$ cat config.mk
export PLATFORM = asap7
export DESIGN_NAME = g_out_pwm_flat
export DESIGN_NICKNAME = d
export VERILOG_FILES = /design/src/rtl/fuzzy_pkg.sv /design/src/rtl/g_out_pwm_if.sv /design/src/rtl/pwm_prescaler.sv /design/src/rtl/g_out_pwm.sv /design/src/flat_wrapper.sv
export SDC_FILE = /design/constraint.sdc
export NUM_CORES = 1
export LEC_CHECK = 0
export BUFFER_PORTS_ARGS = -buffer_cell BUFx2_ASAP7_75t_R
export CAP_MARGIN = 20
export CORE_MARGIN = 1.2
export CORE_UTILIZATION = 50
export CORNER = WC
export CTS_CLUSTER_DIAMETER = 10
export DETAILED_ROUTE_END_ITERATION = 7
export GPL_ROUTABILITY_DRIVEN = 0
export GPL_TIMING_DRIVEN = 1
export PLACE_DENSITY = 0.79
export SYNTH_ARGS = -nofsm -noshare
export SYNTH_HDL_FRONTEND = slang
export SYNTH_SLANG_ARGS = --single-unit
$ cat constraint.sdc
# times in ps, capacitances in fF
create_clock -name clk -period 480 [get_ports clk]
set_input_delay 72 -clock clk [delete_from_list [all_inputs] [get_ports clk]]
set_output_delay 72 -clock clk [all_outputs]
set_load 3 [all_outputs]
$ cat src/rtl/fuzzy_pkg.sv
// Shared types and constants for the fuzzy coprocessor actuator stage.
// slew_toward() moves a duty value toward a target without overshooting it.
package fuzzy_pkg;

   typedef logic [7:0] duty_t;

   localparam duty_t PWM_TOP    = 8'd254;
   localparam int    PWM_PERIOD = 255;

   // The step and both bounds are computed in 9 bits, then clamped to 0..255 and to the target.
   function automatic duty_t slew_toward(duty_t cur, duty_t tgt, duty_t step);
      logic [8:0] up;
      logic [8:0] dn;
      up = {1'b0, cur} + {1'b0, step};
      dn = ({1'b0, cur} >= {1'b0, step}) ? ({1'b0, cur} - {1'b0, step}) : 9'd0;
      if (tgt > cur) begin
         return (up > {1'b0, tgt}) ? tgt : up[7:0];
      end else if (tgt < cur) begin
         return (dn < {1'b0, tgt}) ? tgt : dn[7:0];
      end
      return cur;
   endfunction

endpackage

$ cat src/rtl/g_out_pwm_if.sv
// Controller-to-actuator bundle for g_out_pwm.
// The master side drives results and control; the slave side returns the PWM status.
interface g_out_pwm_if;
   import fuzzy_pkg::*;

   logic  en;
   logic  valid;
   duty_t G_out;
   logic  clr_trip;
   logic  pwm_out;
   duty_t duty_cur;
   logic  period_tick;
   logic  wdog_trip;

   modport master (
      output en, valid, G_out, clr_trip,
      input  pwm_out, duty_cur, period_tick, wdog_trip
   );

   modport slave (
      input  en, valid, G_out, clr_trip,
      output pwm_out, duty_cur, period_tick, wdog_trip
   );

endinterface

$ cat src/rtl/pwm_prescaler.sv
// Divides clk into PWM count ticks: counts 0..PRESCALE-1 and ticks on the terminal count.
// Held at zero while disabled so each enabled stretch starts from a clean phase.
module pwm_prescaler #(
   parameter int PRESCALE = 1
) (
   input  logic clk,
   input  logic rst,
   input  logic en,
   output logic tick
);

   localparam int PW = (PRESCALE > 1) ? $clog2(PRESCALE) : 1;
   localparam logic [PW-1:0] LAST = PW'(PRESCALE - 1);

   logic [PW-1:0] pcnt_q;
   logic [PW-1:0] pcnt_d;

   always_comb begin
      pcnt_d = pcnt_q;
      tick   = 1'b0;
      if (!en) begin
         pcnt_d = '0;
      end else if (pcnt_q == LAST) begin
         pcnt_d = '0;
         tick   = 1'b1;
      end else begin
         pcnt_d = pcnt_q + 1'b1;
      end
   end

   always_ff @(posedge clk) begin
      if (rst) pcnt_q <= '0;
      else     pcnt_q <= pcnt_d;
   end

endmodule

$ cat src/rtl/g_out_pwm.sv
// Actuator stage: captures G_out results, drives a 255-tick PWM frame with boundary-aligned duty updates,
// and forces SAFE_DUTY when the period watchdog trips. Macro G_OUT_PWM_SLEW_EN enables slew limiting.
module g_out_pwm
   import fuzzy_pkg::*;
#(
   parameter int PRESCALE     = 1,
   parameter int WDOG_PERIODS = 16,
   parameter int SAFE_DUTY    = 0,
   parameter int SLEW_STEP    = 8
) (
   input  logic        clk,
   input  logic        rst,
   g_out_pwm_if.slave  bus
);

   localparam int WW = $clog2(WDOG_PERIODS + 1);
   localparam logic [WW-1:0] WDOG_LAST = WW'(WDOG_PERIODS - 1);
   localparam logic [WW-1:0] WDOG_MAX  = WW'(WDOG_PERIODS);

   generate
      if (PRESCALE < 1 || WDOG_PERIODS < 1 || SLEW_STEP < 1 || SAFE_DUTY < 0 || SAFE_DUTY > 255) begin : g_bad_cfg
         $error("g_out_pwm: parameter out of range");
      end
   endgenerate

   logic          tick;
   logic          boundary;
   logic          en_rise;
   logic          upd;
   logic          trip_set;
   duty_t         cnt_q, cnt_d;
   duty_t         duty_cur_q, duty_cur_d;
   duty_t         pend_q, pend_d;
   logic          pend_vld_q, pend_vld_d;
   logic [WW-1:0] wdog_q, wdog_d;
   logic          trip_q, trip_d;
   logic          en_q;
   logic          pwm_q, pwm_d;
   logic          ptick_q, ptick_d;
`ifdef G_OUT_PWM_SLEW_EN
   duty_t         target_q, target_d;
   duty_t         tgt;
`endif

   pwm_prescaler #(.PRESCALE(PRESCALE)) u_prescaler (
      .clk  (clk),
      .rst  (rst),
      .en   (bus.en),
      .tick (tick)
   );

   always_comb begin
      cnt_d      = cnt_q;
      duty_cur_d = duty_cur_q;
      pend_d     = pend_q;
      pend_vld_d = pend_vld_q;
      wdog_d     = wdog_q;
`ifdef G_OUT_PWM_SLEW_EN
      target_d   = target_q;
      tgt        = pend_vld_q ? pend_q : target_q;
`endif
      boundary   = tick && (cnt_q == PWM_TOP);
      // The first enabled cycle after en rises refreshes the duty but is not a real period end.
      en_rise    = bus.en && !en_q;
      upd        = boundary || en_rise;
      trip_set   = boundary && !bus.valid && (wdog_q == WDOG_LAST);

      if (!bus.en)   cnt_d = '0;
      else if (tick) cnt_d = boundary ? '0 : cnt_q + 8'd1;

      if (bus.valid) begin
         pend_d     = bus.G_out;
         pend_vld_d = 1'b1;
      end

      if (!bus.en || bus.valid || bus.clr_trip) wdog_d = '0;
      else if (boundary && wdog_q != WDOG_MAX)  wdog_d = wdog_q + 1'b1;

      if (trip_set)          trip_d = 1'b1;
      else if (bus.clr_trip) trip_d = 1'b0;
      else                   trip_d = trip_q;

      if (upd) begin
         if (trip_d) begin
            duty_cur_d = duty_t'(SAFE_DUTY);
         end else begin
`ifdef G_OUT_PWM_SLEW_EN
            target_d   = tgt;
            duty_cur_d = slew_toward(duty_cur_q, tgt, duty_t'(SLEW_STEP));
`else
            if (pend_vld_q) duty_cur_d = pend_q;
`endif
            // A result arriving on the update cycle itself stays pending for the next one.
            if (pend_vld_q) pend_vld_d = bus.valid;
         end
      end

      pwm_d   = bus.en && (cnt_q < duty_cur_q);
      ptick_d = boundary;
   end

   always_ff @(posedge clk) begin
      if (rst) begin
         cnt_q      <= '0;
         duty_cur_q <= '0;
         pend_q     <= '0;
         pend_vld_q <= 1'b0;
         wdog_q     <= '0;
         trip_q     <= 1'b0;
         en_q       <= 1'b0;
         pwm_q      <= 1'b0;
         ptick_q    <= 1'b0;
`ifdef G_OUT_PWM_SLEW_EN
         target_q   <= '0;
`endif
      end else begin
         cnt_q      <= cnt_d;
         duty_cur_q <= duty_cur_d;
         pend_q     <= pend_d;
         pend_vld_q <= pend_vld_d;
         wdog_q     <= wdog_d;
         trip_q     <= trip_d;
         en_q       <= bus.en;
         pwm_q      <= pwm_d;
         ptick_q    <= ptick_d;
`ifdef G_OUT_PWM_SLEW_EN
         target_q   <= target_d;
`endif
      end
   end

   assign bus.pwm_out     = pwm_q;
   assign bus.duty_cur    = duty_cur_q;
   assign bus.period_tick = ptick_q;
   assign bus.wdog_trip   = trip_q;

endmodule
$ cat src/flat_wrapper.sv
// flat-port wrapper written by rule: the top's interface ports become plain ports
module g_out_pwm_flat import fuzzy_pkg::*;
#(
   parameter int PRESCALE     = 1,
   parameter int WDOG_PERIODS = 16,
   parameter int SAFE_DUTY    = 0,
   parameter int SLEW_STEP    = 8
)
  (clk, rst, bus_en, bus_valid, bus_G_out, bus_clr_trip, bus_pwm_out, bus_duty_cur, bus_period_tick, bus_wdog_trip);
  g_out_pwm_if bus_i ();
  input  logic clk;
  input  logic rst;
  input wire logic [$bits(bus_i.en)-1:0] bus_en;
  input wire logic [$bits(bus_i.valid)-1:0] bus_valid;
  input wire logic [$bits(bus_i.G_out)-1:0] bus_G_out;
  input wire logic [$bits(bus_i.clr_trip)-1:0] bus_clr_trip;
  output wire logic [$bits(bus_i.pwm_out)-1:0] bus_pwm_out;
  output wire logic [$bits(bus_i.duty_cur)-1:0] bus_duty_cur;
  output wire logic [$bits(bus_i.period_tick)-1:0] bus_period_tick;
  output wire logic [$bits(bus_i.wdog_trip)-1:0] bus_wdog_trip;
  assign bus_i.en = bus_en;
  assign bus_i.valid = bus_valid;
  assign bus_i.G_out = bus_G_out;
  assign bus_i.clr_trip = bus_clr_trip;
  assign bus_pwm_out = bus_i.pwm_out;
  assign bus_duty_cur = bus_i.duty_cur;
  assign bus_period_tick = bus_i.period_tick;
  assign bus_wdog_trip = bus_i.wdog_trip;
  g_out_pwm #(.PRESCALE(PRESCALE), .WDOG_PERIODS(WDOG_PERIODS), .SAFE_DUTY(SAFE_DUTY), .SLEW_STEP(SLEW_STEP)) u_core (.clk(clk), .rst(rst), .bus(bus_i));
endmodule
==> results of run 1 <==
[through the flow]
stage	cell area (sq um)	hold WS, ps	util	instances	setup slack, ps
4_1_cts	26.2	3.02	0.613	234	17.0
3_3_place_gp	24.7	78.6	0.580	226	37.5
2_1_floorplan	22.0	67.3	-	160	31.5
5_1_grt	26.3	20.8	0.615	235	0.266
6_report	26.3	27.3	0.615	235	18.6
3_5_place_dp	24.7	78.5	0.580	226	26.6
[per-layer routing]
metal	wire, um	part of all wire	global-route usage
M2	128	0.38	0.116
M3	159	0.47	0.106
M4	33	0.098	0.0290
M5	14	0.042	0.0238
M6	0	0	0
M7	0	0	0
[flip-flops by register name, indices dropped and copies added (netlist names)]
| signal | flops |
|---|---|
| u_core.pend_vld_q | 1 |
| u_core.bus.period_tick | 1 |
| u_core.bus.wdog_trip | 1 |
| u_core.pend_q | 8 |
| u_core.bus.pwm_out | 1 |
| u_core.cnt_q | 8 |
| u_core.u_prescaler.pcnt_q | 1 |
| u_core.en_q | 1 |
| u_core.bus.duty_cur | 8 |
| u_core.wdog_q | 5 |
[cells in the mapped netlist (2+ instances only)]
| library cell | count | area, sq um |
|---|---|---|
| DFFHQNx1 | 35 | 10.2 |
| OA211x2 | 10 | 1.17 |
| OAI21x1 | 4 | 0.467 |
| NOR2x1 | 2 | 0.175 |
| OR2x2 | 4 | 0.350 |
| INVx1 | 17 | 0.744 |
| MAJx2 | 2 | 0.262 |
| OR3x1 | 8 | 0.700 |
| AND3x1 | 8 | 0.700 |
| OAI22x1 | 8 | 1.17 |
| OR5x1 | 2 | 0.233 |
| NAND2x1 | 14 | 1.22 |
| XOR2x2 | 4 | 0.642 |
| BUFx2 | 14 | 1.02 |
| AND2x2 | 12 | 1.05 |
| AO21x1 | 2 | 0.175 |
| OA21x2 | 2 | 0.204 |
[worst min-delay path by stage]
stage,end,cells after the start
2_1_floorplan,u_core.bus.period_tick,1
3_3_place_gp,u_core.bus.duty_cur[7],1
3_5_place_dp,u_core.bus.duty_cur[7],1
4_1_cts,u_core.bus.period_tick,2
5_1_grt,u_core.bus.period_tick,3
6_report,u_core.bus.period_tick,3
[layout make-up]
cell class	instances	area [sq um]	area share
inverter	17	0.744	0.0283
tap	48	1.40	0.0533
sequential	35	10.2	0.389
clock buffer	8	1.44	0.0550
timing repair buffer	34	2.49	0.0949
tie	1	0.0437	0.00167
multi-input combinational	92	9.93	0.378
[power by group]
part	internal, mW	switching (mW)	leakage, nW
clock	0.0478	0.0241	28.8
sequential	0.0695	0.00151	92.3
combinational	0.00510	0.00488	217
[critical path, delay by kind of cell (launching register included)]
kind	cells	cell delay, ps
AOI/OAI and AO/OA	1	25
DFF	1	93
buffers and inverters	1	44
and+or+nand+nor	5	295
[logic make-up after synthesis]
logic type	after synthesis
buffers and inverters	32
AND/OR/NAND/NOR	54
other	1
adder cells (fa/ha/maj)	2
XOR/XNOR	5
AO/OA/AOI/OAI	31
flip-flops	35
==> metrics.txt, run 1 <==
status=finished clean; setup bufs post-CTS=0; Routed WL=336 um; Avg Cell Area, Syn=roughly 0.14 sq um; Worst VDD drop=1.88 mV; Hold Vio Cnt, Final=0; Crit path largest cell delay=between 90 and 100 ps; Hold Startpoint=rst; Setup TNS=0 ps; worst slew pin tran=around 120 ps; Synth Cell Area=22.0 sq um; Worst Path Required=557 ps; # H-tree levels=2; Yosys warnings=1; worst-case reg-to-reg path depth=7; R2R Path End=u_core.bus.duty_cur[5]; Cell variety after synth=29; Seq/Total Area, Yosys=0.463; Pleak=339 nW; fillers=210; share of layout cells above drive strength 1=0.433; Final HPWL DP=268 um; most frequent cells in the layout=BUFx2 (38), DFFHQNx1 (35), INVx1 (17); Starting Density=0.516; drt wl/cell=1.43 um; vias after detailed routing=1398; final net count=a little under 200; post-cts hold buffer count=0; Pwr Total=153 uW; Period minus WS final=461 ps; HP Class=in2reg; CP Cell Sequence=OR3x1 -> OR5x1 -> OR5x1 -> NAND2x1 -> OR4x1 -> BUFx3 -> OAI22x1; CTS sink cnt=35; post-synthesis adder-cell area fraction=0.0119; crit path max fanout=8; power per cell area=a little under 6000 mW/mm^2; I/O Buffers=23; DIE AREA=approximately 82 sq um; Crit-path slowest cell=DFFHQNx1; CP dominant cell by count=OR5x1; Main synth FF type=DFFHQNx1; # IOs=24; CTS tree=built; Mapped Cells=160; fmax=~2.2 GHz; row cnt=24; Iter 0 DRT Violations=14; crit start category=flip-flop; Slew Viols, Final=0; RSZ-0062 raised after global routing=no; grt ovf=0; GRT Util Overall=0.0561; largest net degree at the start of global routing=19; main combinational cell family by area after synthesis=simple AND/OR/NAND/NOR gates; Critical Path AT=~540 ps; compound-gate portion of the synthesized area=0.178; xor and xnor area share after synthesis=0.0364; Worst Clk Skew=7.25 ps; number of max-cap violations=0; syn nets=around 170; CTS buffer count=5; Max-slew headroom=0.614; number of global-route vias before repair=1338; Critical Path End Type=flip-flop; commonest non-fill, non-tap cell in the layout=BUFx2; #FFs+latches synth=35; Worst Setup SP=u_core.cnt_q[2]; fin crit share=0.961; Clock Latency Late Sink=~79 ps; CTS resizes=0; Clock Pin Slew Worst Setup and Hold Paths=about 53 ps; reg-to-reg startpoint=u_core.cnt_q[2]; final setup fails=0; DIE WIDTH=roughly 9 um; n_diodes=0; post-synthesis simple-gate area fraction=0.224; Post-DRT Antenna Nets=0; die span in y=9.04 um; CTS root buf=BUFx2; post-synthesis async set-or-reset flop share=0; Setup crit end=u_core.bus.duty_cur[5]; area delta synth->final=19.2%; Via-to-Cell Ratio=5.95; FF-to-FF setup slack=19 ps; core area=42.7 sq um; first-pass GRT wire length=between 500 and 600 um; DRC=0; DRT Pass-1 Iters=2; Max clock buf depth=2; critical path type=reg2reg
Power figures use the tool's default switching activity.
==> inputs of run 2 (changes only) <==
- ABC_AREA: default -> 1
- PLACE_DENSITY: 0.79 -> 0.78
==> run 2 against run 1 <==
Effect of this change: synthesized cell count is 40% higher; sequential share of layout area is 6.5 points lower; highest routed layer unchanged; critical path type unchanged; critical endpoint is now u_core.wdog_q[0]; fmax is 5.2% higher; global-route usage hardly changed; clock skew is 2.4 ps higher; clock power is 0.6% higher; synthesized area is 26% higher; setup slack better by 23 ps.
==> metrics.txt, run 2 <==
status=finished clean; M3 WL post-DR=196 um (+23%); Synth area leader=DFFHQNx1; final net count=256 (+29%); Post-DRT Antenna Nets=0 (unchanged); Crit path largest cell delay=114 ps (+21 ps); die span in y=9.86 um (+9.1%); row cnt=27 (+13%); Worst Clk Skew=9.60 ps (+2.36 ps); CP dominant cell by count=NOR2x1; DRT Pass-1 Iters=2 (unchanged); post-cts hold buffer count=0 (unchanged); # H-tree levels=2 (unchanged); Via-to-Cell Ratio=5.91 (-0.66%); CTS buffer count=5 (unchanged); final setup margin=41.6 ps (+23.0 ps); Iter 0 DRT Violations=5 (-9); # IOs=24 (unchanged); power per cell area=4940 mW/mm^2 (-15%); post-synthesis adder-cell area fraction=0 (-0.0119); Synth Cell Area=27.8 sq um (+26%); Final HPWL DP=329 um (+23%); HP Class=in2reg; DRC=0 (unchanged); Hold Vio Cnt, Final=0 (unchanged); Period minus WS final=438 ps (-23.0 ps); GRT Util Overall=0.0557 (-0.000390); number of max-cap violations=0 (unchanged); M2 Wirelength=167 um (+30%); Starting Density=0.516 (about the same); CTS tree=built; CTS sink cnt=35 (unchanged); #FFs+latches synth=35 (unchanged); Clock Latency Late Sink=81 ps (+2 ps); drt wl/cell=1.37 um (-4.5%); Cell variety after synth=32 (+10%); Internal Pwr Total=123 uW (+0.16%); grt ovf=0 (unchanged); Max clock buf depth=2 (unchanged); xor and xnor area share after synthesis=0.0115 (-0.0249); core area=53.9 sq um (+26%); fmax=2.28 GHz (+5.2%); Yosys warnings=1 (unchanged); Clock Power Share=0.464 (-0.005); CTS resizes=0 (unchanged); Routed WL=407 um (+21%); Critical Path AT=495 ps (-43 ps); area of the multi-input gates=14.8 sq um (+49%); Worst VDD drop=1.62 mV (-13%); number of global-route vias before repair=1701 (+27%); most frequent cells in the layout=NAND2x1 (36), DFFHQNx1 (35), INVx1 (30), BUFx2 (30), NOR2x1 (27); n_diodes=0 (unchanged); Slew Viols, Final=0 (unchanged); fillers=278 (+32%); crit start category=flip-flop; largest net degree at the start of global routing=18 (-1); DIE AREA=97.2 sq um (+19%); Yosys top cell area share=0.367 (-0.0964); final setup fails=0 (unchanged); DIE WIDTH=9.86 um (+9.1%); critical path type=reg2reg; commonest non-fill, non-tap cell in the layout=NAND2x1; largest cells by area after synthesis=DFFHQNx1 (37%), NAND2x1 (11%), NOR2x1 (8.5%); Mapped Cells=224 (+40%); CTS root buf=BUFx2; worst slew pin tran=213 ps (+89.4 ps); main combinational cell family by area after synthesis=simple AND/OR/NAND/NOR gates; Crit-path slowest cell=DFFHQNx1; Worst Path Required=537 ps (-20 ps); Main synth FF type=DFFHQNx1; vias after detailed routing=1761 (+26%); setup bufs post-CTS=0 (unchanged); area delta synth->final=13.3%; Comb power frac=0.079 (+0.012); share of layout cells above drive strength 1=0.250 (-0.183); Max-slew headroom=0.334 (-0.279); RSZ-0062 raised after global routing=no; post-synthesis simple-gate area fraction=0.324 (+0.100); compound-gate portion of the synthesized area=0.197 (+0.0185); post-synthesis async set-or-reset flop share=0 (unchanged); first-pass GRT wire length=702 um (+23%); Commonest cells post-synth=NAND2x1 (36), DFFHQNx1 (35), INVx1 (30); fin crit share=0.913 (-0.0479); syn nets=237 (+37%); crit path max fanout=7 (-1); Reg area=10.2 sq um (unchanged); I/O Buffers=23 (unchanged); count leader, synth=NAND2x1; DP Worst Slack=57.3 ps (+30.7 ps); Avg Cell Area, Syn=0.124 sq um (-9.8%); switching share of power=0.210 (+0.0111); Clock Pin Slew Worst Setup and Hold Paths=59 ps (+6 ps); Pleak=367 nW (+8.6%); CP Cell Sequence=INVx1 -> NOR2x1 -> NAND3x1 -> NOR2x1 -> INVx1 -> NOR2x1 -> XOR2x2 -> NOR2x1; Setup TNS=0 ps (unchanged); Sw Pwr=32.7 uW (+7.2%); WL M4=29 um (-12%); Critical Path End Type=flip-flop; Seq/Total Area, Yosys=0.367 (-0.0964); Seq pwr share=0.456 (-0.008)
-- run 2: path summary, 6_finish.rpt --
| kind | startpoint | endpoint | slack (ps) | cells past startpoint |
|---|---|---|---|---|
| worst max register to register | u_core.cnt_q[0] | u_core.wdog_q[0] | 42 | 8 |
| worst max-delay path | u_core.cnt_q[0] | u_core.wdog_q[0] | 42 | 8 |
| worst min-delay path | bus_en | u_core.en_q | 23 | 3 |
| worst min register to register | u_core.bus.duty_cur[6] | u_core.bus.pwm_out | 107 | 3 |
-- run 2: layout make-up --
cell class              count  area share
multi-input cells         140       0.470
flip-flops and latches     35       0.324
repair buffers             25      0.0578
inverters                  35      0.0513
well taps                  54      0.0500
clock buffers               8      0.0458
tie cells                   1     0.00139
-- run 2: power groups by stage --
stage | Clock [mW] | Combinational [mW] | Sequential (mW)
floorplan | 0 | 0.0112 | 0.0738
global placement | 0 | 0.0123 | 0.0739
detailed placement | 0 | 0.0123 | 0.0739
CTS | 0.0727 | 0.0124 | 0.0710
global route | 0.0749 | 0.0131 | 0.0712
finish | 0.0723 | 0.0124 | 0.0710
-- run 2: routing by layer --
metal / part of all wire / global-route usage / up-vias
M6: 0 / 0 / 0
M2: 0.41 / 0.114 / 949
M4: 0.071 / 0.0273 / 14
M3: 0.48 / 0.109 / 56
M5: 0.034 / 0.0206 / 0
M1: - / - / 742
M7: 0 / 0 / -
-- run 2: critical path: cells and delay by family (launching register included) --
family	cells	cell delay, ps
DFF	1	114
buffers and inverters	2	78
xor gates and xnor gates	1	59
and+or+nand+nor	5	162
-- run 2: through the flow --
stage | util | instances | cell area (sq um) | total power, mW | hold WS (ps)
CTS | 0.584 | 298 | 31.5 | 0.156 | 20.8
global placement | 0.558 | 290 | 30.1 | 0.0862 | 109
global route | 0.584 | 298 | 31.5 | 0.159 | 19.8
floorplan | - | 224 | 27.8 | 0.0849 | 81.0
finish | 0.584 | 298 | 31.5 | 0.156 | 23.4
detailed placement | 0.558 | 290 | 30.1 | 0.0862 | 111
-- run 2: cell families after synthesis --
logic type / count (synthesis)
buf+inv: 48
simple gates: 92
flops: 35
other cells: 1
compound gates: 46
xor+xnor: 2
==> inputs of run 3 (changes only) <==
- CORE_ASPECT_RATIO: default -> 1.1
- MAX_ROUTING_LAYER: default -> M5
==> run 3 against run 2 <==
Effect of this change: sequential power is essentially flat; via count is 3.5% lower; setup slack better by 10 ps; sequential share of layout area up 0.11 points; critical path depth unchanged; final cell count increased by 0.34%; largest power group is now sequential cells; non-clock buffer count decreased by 1.
==> metrics.txt, run 3 (same netlist as run 2, synthesis figures left out) <==
status=finished clean; cell family with most CP delay=simple AND/OR/NAND/NOR gates; CTS buffer count=5 (unchanged); DRT Pass-1 Iters=2 (unchanged); cell count of the worst hold path=3 (unchanged); Worst Clk Skew=9.03 ps (-0.573 ps); Max-slew headroom=0.323 (-0.0112); die span in y=10.2 um (+3.7%); reg-to-reg startpoint=u_core.cnt_q[0]; number of global-route vias before repair=1642 (-3.5%); FF-to-FF setup slack=52 ps (+10 ps); Starting Density=0.524 (+0.00836); Post-DRT Antenna Nets=0 (unchanged); I/O Buffers=23 (unchanged); drt wl/cell=1.36 um (-0.33%); CTS resizes=0 (unchanged); Post-DP Area=30.1 sq um (about the same); row cnt=28 (+3.7%); Slew Viols, Final=0 (unchanged); Via-to-Cell Ratio=5.68 (-3.8%); final net count=255 (-0.39%); grt ovf=0 (unchanged); Worst VDD drop=1.12 mV (-31%); crit start category=flip-flop; worst slew pin tran=217 ps (+3.58 ps); GRT Util Overall=0.0756 (+0.0200); most frequent cells in the layout=NAND2x1 (36), DFFHQNx1 (35), INVx1 (30); hold endpoint=u_core.en_q; Worst Path Required=538 ps (about the same); DRC=0 (unchanged); fillers=279 (+0.36%); CP Buf/Inv Count=2 (unchanged); Pwr Total=152 uW (-2.5%); share of layout cells above drive strength 1=0.247 (-0.00309); fmax=2.33 GHz (+2.4%); Crit path largest cell delay=112 ps (-2 ps); Max clock buf depth=2 (unchanged); number of max-cap violations=0 (unchanged); Crit-path slowest cell=DFFHQNx1; Hold Vio Cnt, Final=0 (unchanged); power per cell area=4830 mW/mm^2 (-2.2%); Critical Path End Type=flip-flop; area delta synth->final=12.9%; commonest non-fill, non-tap cell in the layout=NAND2x1; RSZ-0062 raised after global routing=no; HP Class=in2reg; Iter 0 DRT Violations=26 (+21); Hold Startpoint=bus_en; largest net degree at the start of global routing=18 (unchanged); DIE AREA=97.2 sq um (about the same); R2R Path End=u_core.wdog_q[0]; Routed WL=407 um (unchanged); CP dominant cell by count=NOR2x1; post-cts hold buffer count=0 (unchanged); Pleak=364 nW (-1.0%); Final HPWL DP=329 um (about the same); Critical Path AT=486 ps (-9 ps); fin crit share=0.892 (-0.0210); Setup TNS=0 ps (unchanged); Final Instance Area=31.4 sq um (-0.32%); critical path type=reg2reg; final setup fails=0 (unchanged); CTS tree=built; setup bufs post-CTS=0 (unchanged); vias after detailed routing=1699 (-3.5%); CTS root buf=BUFx2; first-pass GRT wire length=718 um (+2.3%); DIE WIDTH=9.51 um (-3.5%); CP Cell Sequence=INVx1 -> NOR2x1 -> NAND3x1 -> NOR2x1 -> INVx1 -> NOR2x1 -> XOR2x2 -> NOR2x1; worst-case reg-to-reg path depth=8 (unchanged); core area=53.1 sq um (-1.6%); Period minus WS final=428 ps (-10.1 ps); Clock Latency Late Sink=82 ps (about the same); # IOs=24 (unchanged); Clock Pin Slew Worst Setup and Hold Paths=60 ps (about the same); crit path max fanout=7 (unchanged); n_diodes=0 (unchanged); CTS sink cnt=35 (unchanged); # H-tree levels=2 (unchanged)
-- run 3: changes by cell type in the layout (fill, tap and decap cells not counted) --
cell    change
INVx6       +1
BUFx2       -1
BUFx10      -1
-- run 3: worst max path at each step --
stage / to / slack [ps] / startpoint / cells after the start
6_report: u_core.wdog_q[0] / 52 / u_core.cnt_q[0] / 8
5_1_grt: u_core.wdog_q[0] / 22 / u_core.cnt_q[0] / 8
4_1_cts: u_core.wdog_q[0] / 47 / u_core.cnt_q[0] / 8
3_5_place_dp: u_core.wdog_q[0] / 61 / u_core.cnt_q[0] / 8
3_3_place_gp: u_core.wdog_q[0] / 69 / u_core.cnt_q[0] / 8
2_1_floorplan: u_core.bus.duty_cur[0] / 75 / u_core.cnt_q[7] / 8
-- run 3: report_power, final --
part           total (mW)  internal [mW]  switching (mW)
Sequential         0.0710         0.0695         0.00142
Combinational      0.0123        0.00533         0.00676
Clock              0.0684         0.0423          0.0261
Total               0.152          0.117          0.0343
-- run 3: layout make-up --
type | instances | area [sq um] | share of cell area
tie | 1 | 0.0437 | 0.00139
clock inverter | 1 | 0.117 | 0.00371
tap | 56 | 1.63 | 0.0520
multi-input combinational | 140 | 14.8 | 0.471
sequential | 35 | 10.2 | 0.325
inverter | 35 | 1.62 | 0.0515
clock buffer | 7 | 1.24 | 0.0394
timing repair buffer | 24 | 1.75 | 0.0557
-- run 3: per-stage QoR --
step | util | setup WS (ps) | std cells | hold WS (ps)
floorplan | - | 75.2 | 224 | 81.0
global placement | 0.566 | 68.7 | 291 | 107
detailed placement | 0.566 | 61.3 | 291 | 108
CTS | 0.592 | 47.5 | 299 | 18.9
global route | 0.592 | 22.3 | 299 | 18.7
finish | 0.592 | 51.7 | 299 | 21.0
-- run 3: metal layers --
layer / vias to the layer above / GRT usage / routed length [um]
M7: - / - / 0
M6: 0 / - / 0
M5: 0 / 0.0245 / 18
M4: 18 / 0.0200 / 18
M3: 54 / 0.107 / 187
M2: 887 / 0.133 / 183
M1: 740 / - / -
-- run 3: worst register-to-register path, stage delays in order, from the launching register on --
cell      delay (ps)
DFFHQNx1         112
INVx1             39
NOR2x1            27
NAND3x1           28
NOR2x1            38
INVx1             37
NOR2x1            51
XOR2x2            58
NOR2x1            15
